## src/rtl/top_cfg_driver.sv

```systemverilog
`default_nettype none
// ============================================================================
// Module      : top_cfg_driver
// Description : Turns configuration/image commands into encoded image-bus
//               writes, kernel/offset strobes and the image handshake for top.
// Revision    : 1.0 - initial release
// ============================================================================
module top_cfg_driver #(
    parameter int IMG_W    = 28,
    parameter int FC_IN    = 960,
    parameter int FC_NODES = 10
) (
    input  logic                     clk,
    input  logic                     rst,
    input  logic                     cmd_valid,
    output logic                     cmd_ready,
    input  logic [2:0]               cmd_op,
    input  logic [10:0]              cmd_idx,
    input  logic [8:0]               cmd_val,
    input  logic [FC_IN-1:0]         cmd_bits,
    output logic [IMG_W*IMG_W-1:0]   image,
    output logic [1:0]               kernel_layer,
    output logic [1:0]               offset_layer,
    output logic                     image_in_valid,
    input  logic                     image_in_ready,
    output logic                     busy,
    output logic                     err
);

    localparam int IMG_BITS = IMG_W * IMG_W;
    localparam int IW       = $clog2(FC_IN);
    localparam int ROW3     = 3 * IMG_W;
    localparam int ROW4     = 4 * IMG_W;
    localparam int ROW5     = 5 * IMG_W;
    localparam int ROW6     = 6 * IMG_W;
    localparam int ROW7     = 7 * IMG_W;
    localparam int ROW8     = 8 * IMG_W;

    localparam logic [2:0] OP_C1_KERNEL = 3'd0;
    localparam logic [2:0] OP_C2_KERNEL = 3'd1;
    localparam logic [2:0] OP_C1_BIAS   = 3'd2;
    localparam logic [2:0] OP_C2_BIAS   = 3'd3;
    localparam logic [2:0] OP_FC_BIAS   = 3'd4;
    localparam logic [2:0] OP_FC_ROW    = 3'd5;
    localparam logic [2:0] OP_IMAGE     = 3'd6;

    localparam logic [IW-1:0] I_LAST = IW'(FC_IN - 1);

    typedef enum logic [1:0] {
        S_IDLE   = 2'd0,
        S_WRITE  = 2'd1,
        S_FC_ROW = 2'd2,
        S_IMG    = 2'd3
    } state_t;

    state_t              state_q, state_d;
    logic [IMG_BITS-1:0] image_q, image_d;
    logic [1:0]          kl_q, kl_d;
    logic [1:0]          ol_q, ol_d;
    logic                err_q, err_d;
    logic [FC_IN-1:0]    bits_q, bits_d;
    logic [3:0]          node_q, node_d;
    logic [IW-1:0]       i_q, i_d;

    logic                idx_ok;
    logic [IMG_BITS-1:0] cfg_bus;
    logic [1:0]          cfg_kl;
    logic [1:0]          cfg_ol;
    logic [2:0]          idx_mod5;
    logic [4:0]          idx_div5;
    logic [4:0]          idx_mod18;
    logic [5:0]          idx_div18;

    // One FC weight write: node on row 6, column counter on row 8, weight bit on row 3.
    function automatic logic [IMG_BITS-1:0] fc_word(input logic [3:0]    node,
                                                    input logic [IW-1:0] i,
                                                    input logic          wbit);
        logic [IMG_BITS-1:0] w;
        w              = '0;
        w[ROW6 +: 4]   = node;
        w[ROW8 +: IW]  = i;
        w[ROW3]        = wbit;
        return w;
    endfunction

    always_comb begin
        idx_ok = 1'b0;
        case (cmd_op)
            OP_C1_KERNEL: idx_ok = (cmd_idx < 11'd90);
            OP_C2_KERNEL: idx_ok = (cmd_idx < 11'd1080);
            OP_C1_BIAS:   idx_ok = (cmd_idx < 11'd18);
            OP_C2_BIAS:   idx_ok = (cmd_idx < 11'd60);
            OP_FC_BIAS:   idx_ok = (cmd_idx < 11'd10);
            OP_FC_ROW:    idx_ok = (cmd_idx < 11'(FC_NODES));
            OP_IMAGE:     idx_ok = 1'b1;
            default:      idx_ok = 1'b0;
        endcase
    end

    always_comb begin
        idx_mod5  = 3'(cmd_idx % 11'd5);
        idx_div5  = 5'(cmd_idx / 11'd5);
        idx_mod18 = 5'(cmd_idx % 11'd18);
        idx_div18 = 6'(cmd_idx / 11'd18);
    end

    // Single-cycle config words: cleared bus with only the op's fields set.
    always_comb begin
        cfg_bus = '0;
        cfg_kl  = 2'd0;
        cfg_ol  = 2'd0;
        case (cmd_op)
            OP_C1_KERNEL: begin
                cfg_bus[24:0]      = cmd_bits[24:0];
                cfg_bus[ROW5 +: 3] = idx_mod5;
                cfg_bus[ROW4 +: 5] = idx_div5;
                cfg_kl             = 2'd1;
            end
            OP_C2_KERNEL: begin
                cfg_bus[24:0]      = cmd_bits[24:0];
                cfg_bus[ROW4 +: 5] = idx_mod18;
                cfg_bus[ROW7 +: 6] = idx_div18;
                cfg_kl             = 2'd2;
            end
            OP_C1_BIAS: begin
                cfg_bus[ROW3 +: 7] = cmd_val[6:0];
                cfg_bus[ROW4 +: 6] = cmd_idx[5:0];
                cfg_ol             = 2'd1;
            end
            OP_C2_BIAS: begin
                cfg_bus[ROW3 +: 9] = cmd_val;
                cfg_bus[ROW7 +: 6] = cmd_idx[5:0];
                cfg_ol             = 2'd2;
            end
            OP_FC_BIAS: begin
                cfg_bus[ROW3 +: 8] = cmd_val[7:0];
                cfg_bus[ROW6 +: 4] = cmd_idx[3:0];
                cfg_ol             = 2'd3;
            end
            default: begin
                cfg_bus = '0;
            end
        endcase
    end

    always_comb begin
        state_d = state_q;
        image_d = image_q;
        kl_d    = 2'd0;
        ol_d    = 2'd0;
        err_d   = 1'b0;
        bits_d  = bits_q;
        node_d  = node_q;
        i_d     = i_q;
        case (state_q)
            S_IDLE: begin
                if (cmd_valid) begin
                    if (!idx_ok) begin
                        err_d = 1'b1;
                    end else if (cmd_op == OP_IMAGE) begin
                        image_d = cmd_bits[IMG_BITS-1:0];
                        state_d = S_IMG;
                    end else if (cmd_op == OP_FC_ROW) begin
                        bits_d  = cmd_bits;
                        node_d  = cmd_idx[3:0];
                        i_d     = '0;
                        image_d = fc_word(cmd_idx[3:0], '0, cmd_bits[0]);
                        kl_d    = 2'd3;
                        state_d = S_FC_ROW;
                    end else begin
                        image_d = cfg_bus;
                        kl_d    = cfg_kl;
                        ol_d    = cfg_ol;
                        state_d = S_WRITE;
                    end
                end
            end
            S_WRITE: begin
                state_d = S_IDLE;
            end
            S_FC_ROW: begin
                if (i_q == I_LAST) begin
                    state_d = S_IDLE;
                end else begin
                    i_d     = i_q + IW'(1);
                    image_d = fc_word(node_q, i_d, bits_q[i_d]);
                    kl_d    = 2'd3;
                end
            end
            S_IMG: begin
                if (image_in_ready) begin
                    state_d = S_IDLE;
                end
            end
            default: begin
                state_d = S_IDLE;
            end
        endcase
    end

    always_ff @(posedge clk or posedge rst) begin
        if (rst) begin
            state_q <= S_IDLE;
            image_q <= '0;
            kl_q    <= 2'd0;
            ol_q    <= 2'd0;
            err_q   <= 1'b0;
            bits_q  <= '0;
            node_q  <= 4'd0;
            i_q     <= '0;
        end else begin
            state_q <= state_d;
            image_q <= image_d;
            kl_q    <= kl_d;
            ol_q    <= ol_d;
            err_q   <= err_d;
            bits_q  <= bits_d;
            node_q  <= node_d;
            i_q     <= i_d;
        end
    end

    assign cmd_ready      = (state_q == S_IDLE);
    assign busy           = (state_q != S_IDLE);
    assign image_in_valid = (state_q == S_IMG);
    assign image          = image_q;
    assign kernel_layer   = kl_q;
    assign offset_layer   = ol_q;
    assign err            = err_q;

endmodule
`default_nettype wire

```

## config.mk

```make
export PLATFORM = ihp-sg13g2
export DESIGN_NAME = top_cfg_driver
export DESIGN_NICKNAME = d
export VERILOG_FILES = /design/src/rtl/top_cfg_driver.sv
export SDC_FILE = /design/constraint.sdc
export NUM_CORES = 2
export LEC_CHECK = 0
export ABC_CLOCK_PERIOD_IN_PS = 49000
export CAP_MARGIN = 5
export CELL_PAD_IN_SITES_DETAIL_PLACEMENT = 0
export CELL_PAD_IN_SITES_GLOBAL_PLACEMENT = 1
export CORE_MARGIN = 25
export CORE_UTILIZATION = 42
export CTS_CLUSTER_DIAMETER = 60
export CTS_CLUSTER_SIZE = 5
export DETAILED_ROUTE_END_ITERATION = 12
export DONT_BUFFER_PORTS = 1
export GPL_ROUTABILITY_DRIVEN = 0
export PLACE_DENSITY_LB_ADDON = 0.1
export SLEW_MARGIN = 20
export SYNTH_ARGS = -nofsm -noshare
export SYNTH_HDL_FRONTEND = slang
export SYNTH_SLANG_ARGS = --single-unit
```

## constraint.sdc

```tcl
create_clock -name clk -period 49 [get_ports clk]
set_input_delay 7.35 -clock clk [delete_from_list [all_inputs] [get_ports clk]]
set_output_delay 7.35 -clock clk [all_outputs]
set_load 0.02 [all_outputs]
```

======== Word-level counts from Yosys, hierarchy flattened ========
Cells that the tools add are included.
W data, S select, Z words.
storage, ports and cells
  output and inout port bits .............. 792
  input bits .............................. 987
  register bits ........................... 1765
cells by class
  add/sub/neg operators ................... 1
  reductions and logical operators ........ 12
  div/mod/pow operators ................... 4
  muxes and demuxes ....................... 47
  eq/ne operators ......................... 17
  bitwise gates (word level) .............. 1
  order comparisons ....................... 6
operator list
  kind                     count
  $mux W784                4
  $pmux W784 S2            1
  $mux W202                1
  $mux W10                 5
  $mux W2                  16
  $mux W25                 1
  $pmux W10 S2             1
  $pmux W5 S3              1
  $pmux W6 S2              1
  $div A11 B3 Y11 const B  1
  $div A11 B5 Y11 const B  1
  $lt A10 B11 Y1 const B   1
  $lt A11 B11 Y1 const B   1
  $lt A11 B4 Y1 const B    1
  $lt A11 B5 Y1 const B    1
  $lt A11 B6 Y1 const B    1
  $lt A11 B7 Y1 const B    1
  $mod A11 B3 Y11 const B  1
  $mod A11 B5 Y11 const B  1
  $add A10 B1 Y10 const B  1
  $bmux W1 S10             1
  $eq A10 B10 Y1 const B   1
  $eq A3 B3 Y1 const B     3
  $ne A2 B2 Y1 const B     4
  other kinds (22)         37

======== Logic depth before layout (Yosys ltp) ========
  depth after elaboration ................. 8
  gate-level depth with buffers ........... 20

======== Worst setup path before layout ========
OpenSTA, ideal clock, no wires.
  path kind ............................... input-to-reg
  start ................................... input port cmd_idx[9]
  end ..................................... register image_q[114], in the netlist image[114]
  stages on the path ...................... 19
  library setup time ...................... 0.121 ns
  data arrival time ....................... 9.156 ns
  path buffers ............................ 7
  path slack .............................. 39.723 ns
  cells stage by stage .................... buf_16 buf_16 xor2_1 a22oi_1 and3_1 buf_2 nand4_1 a221oi_1 buf_4 and3_2 buf_4 a21o_2 buf_8 nand3_1 nand4_1 o21ai_1 buf_2 or4_1 nand4_1
between the ends
  word-level cells in the longest chain between the ends .. 7
  elaborated cells on any way between the ends .. 16
  classes of those cells .................. div (2); order compare (5); eq/ne (1); mux (7); reduce/logical (1)
ends and longest elaborated chain
  element                                             RTL line  text
  start, declared                                     18        input logic [10:0] cmd_idx,
  $mod A11 B5 Y11 or $div A11 B3 Y11 (tied branches)  103, 102
  $pmux W5 S3                                         112       case (cmd_op)
  $mux W202                                           163       end else if (cmd_op == OP_FC_ROW) begin
  $mux W784                                           160       end else if (cmd_op == OP_IMAGE) begin
  $mux W784                                           158       if (!idx_ok) begin
  $mux W784                                           157       if (cmd_valid) begin
  $pmux W784 S2                                       155       case (state_q)
  end signal, assigned                                213       image_q <= image_d;
  end, declared                                       57        logic [IMG_BITS-1:0] image_q, image_d;
Several ways; a longest one is shown, not always the timed one. The select of a mux whose other input is x is not followed.
A chain may end at the register's enable or synchronous reset.

======== Worst setup path in the final report ========
  start ................................... input port cmd_idx[4]
  end ..................................... register bits_q[861]
between the ends
  word-level cells in the longest chain between the ends .. 3
  elaborated cells on any way between the ends .. 7
  classes of those cells .................. order compare (5); mux (1); reduce/logical (1)
ends and longest elaborated chain
  element                                RTL line  text
  $lt A11 B7 Y1 (tied with other cells)  89        OP_C1_KERNEL: idx_ok = (cmd_idx < 11'd90);
  $pmux W1 S6 *                          88        case (cmd_op)
  $reduce_and A5 Y1 (no source line) *   -
  end signal, assigned                   217       bits_q <= bits_d;
  end, declared                          61        logic [FC_IN-1:0] bits_q, bits_d;
Every way passes the cells marked *; elsewhere a longest branch is shown, timed or not.

==> metrics.cfg <==
[drt]
vias = 54700
post_drt_wl_per_cell_um = 60.0
routed_via_density = 7.40
drt_first_pass_iters = 5
wirelength_mm = 443
ant_nets = 0
drc = 0
drtIter0Drc = 3926

[setup_path]
crit_chain = nand3_1 > o21ai_1 > a21o_1 > o21ai_1 > a21o_1 > a21oi_1 > nor2_1 > nand4_1 > buf_1 > buf_1 > buf_1 > buf_1 > buf_1 > buf_1 > buf_1 > buf_1 > buf_1 > buf_1 > buf_1 > buf_1 > mux2_1
slowest_stage = buf_1
cpPeakStageDelay_ns = 0.30
path_max_fanout = 16
cp_common_cell = buf_1
crit_type = in -> reg
start_kind = primary input
worstPathRequired_ns = 49.34
worst_setup_path_end_kind = register
arrival_ns = 11.26

[timing]
setup_viol = 0
slew_headroom = 0.604
finalHoldViolCount = 0
final.period_utilization = 0.223
drv_slew = 0
drv_fanout = 1
rsz0062_at_grt = no
fin_tns_setup_ns = 0
finalClockSkew_ns = 0.0145
max_freq_ghz = 0.0916
period_needed_ns = 10.92
worst_slew_pin_slew_ns = 0.992

[clocking]
cts-hold-fix-buffers = 0
clk_pin_slew_ns = 0.02
cts.sinks = 1765
cts_buffer_depth = 4
cts_resized = 0
cts_root_buffer = buf_16
cts_buffers = 441
clk_latency_ns = 0.47
cts_tree = built
cts_setup_buffers = 0
htree_levels = 6

[logic_synthesis]
ys_seq_area_frac = 0.593
synth_nets = 7479
synth_flop_cell = dfrbpq_1
synth_cell_type_count = 40
yosys-top-cells-area = dfrbpq_1 (59%), mux2_1 (12%), mux4_1 (8.1%)
synth_area_um2 = 146000
synth_top_area_frac = 0.593
yosysTopAreaCell = dfrbpq_1
ys_seq_elements = 1765
syn-instance-count = 6492
ys_warn_count = 1
synth_area_per_cell_um2 = 22.4

[floorplan]
placementRows = 155
die_x_um = 639
dieArea_um2 = 408000
pin_count = 1779
taps = 0
initial_core_util = 0.423
die_h_um = 639
design.core.area_um2 = 345000

[min_path]
hold_class = reg -> reg

[pwr]
seqPwrFrac = 0.495
pwr-share-comb = 0.012
peakVddDrop_uv = 425
switchingPower_uw = 594
switching_share = 0.150
pwr_density_cell_nw_per_um2 = 23.5
leakage_uw = 12.3
pwr-share-clk = 0.494
power.total_uw = 3950
p_int_uw = 3350

[finish]
layout-drive-gt1-share = 0.0687
most-common-layout-cells = dfrbpq_1 (1765), mux2_1 (998), buf_1 (952), o21ai_1 (811), inv_1 (779)
final_common_cell = dfrbpq_1
nets = 8310
area_growth_pct = 15.5

[outcome]
status = finished with violations
violations = fanout limit

[global_routing]
overflow = 0
grt_max_degree = 34
grt_antenna_before_repair = 18
grt_pass1_vias = 56200
grt_pass1_wl_mm = 583
globalRouteTotalUtil = 0.134

[place]
io_buffer_count = 0
hpwl_mm = 372

[job]
drv_cap = 0

worst max-delay path: cells and delay by family:
kind | cells | cell delay (ns)
muxes | 1 | 0.20
AOI/OAI and AO/OA | 5 | 0.51
buffers and inverters | 12 | 2.80
and+or+nand+nor | 3 | 0.35
synthesized netlist by cell type, types with 12 or more instances:
| master | count |
|---|---|
| o21ai_1 | 811 |
| nand4_1 | 21 |
| and2_1 | 16 |
| buf_1 | 197 |
| a221oi_1 | 23 |
| nand3_1 | 752 |
| nor3_1 | 24 |
| dfrbpq_1 | 1765 |
| mux2_1 | 998 |
| a21oi_1 | 68 |
| mux4_1 | 309 |
| nor2b_1 | 12 |
| buf_8 | 15 |
| or2_1 | 16 |
| a21o_1 | 27 |
| inv_1 | 768 |
| a22oi_1 | 67 |
| buf_4 | 86 |
| buf_2 | 258 |
| nand2_1 | 84 |
| nand2b_1 | 22 |
| nor2_1 | 58 |
metrics by stage:
step / area, um^2 / setup slack [ns] / cells / util / hold slack [ns]
6_report: 168000 / 38.08 / 7383 / 0.488 / 0.283
2_1_floorplan: 146000 / 11.93 / 6492 / - / 0.263
5_1_grt: 168000 / 37.89 / 7380 / 0.488 / 0.314
4_1_cts: 168000 / 38.16 / 7367 / 0.488 / 0.286
3_5_place_dp: 147000 / 37.51 / 6880 / 0.426 / 0.282
3_3_place_gp: 147000 / 37.51 / 6880 / 0.426 / 0.274
metal layers:
layer   track usage  vias to the layer above  wire (um)
Metal1            -                    26300          -
Metal2        0.297                    27100     210000
Metal3        0.238                     1220     218000
Metal4      0.00503                       69      13400
Metal5     0.000560                        -        717
registers in the layout (all words and copies together) (netlist names):
register / count
bits_q: 960
err: 1
i_q: 10
image: 784
kernel_layer: 2
node_q: 4
offset_layer: 2
state_q: 2
cell families after synthesis:
kind of cell,share of synthesized area
multiplexers,0.205
buffers and inverters,0.0681
AND/OR/NAND/NOR,0.0667
XOR/XNOR,0.00159
flip-flops,0.593
AO/OA/AOI/OAI,0.0651
power groups by stage:
stage | combinational, uW | clock, uW | sequential [uW]
floorplan | 37.4 | 0 | 2150
global placement | 45.0 | 0 | 1970
detailed placement | 45.1 | 0 | 1970
CTS | 45.4 | 1940 | 1950
global route | 49.8 | 2000 | 1950
finish | 45.6 | 1950 | 1950
area by class of cell:
class | count | area [um^2]
multi-input cells | 3393 | 49300
flip-flops and latches | 1765 | 86500
inverters | 770 | 4190
diodes | 16 | 87.1
repair buffers | 952 | 6910
fillers | 18500 | 177000
clock buffers | 467 | 21100
clock inverters | 20 | 125
final timing paths:
kind,start,slack [ns],to,depth (start not counted)
worst max-delay path,cmd_idx[4],38.08,bits_q[861],21
worst min-delay path,node_q[0],0.28,node_q[0],2
worst max register to register,i_q[1],44.93,image[597],15
worst min register to register,node_q[0],0.28,node_q[0],2
max in group asynchronous,rst,38.92,image[151],11
min in group asynchronous,rst,7.29,image[297],1
Power figures use the tool's default switching activity.
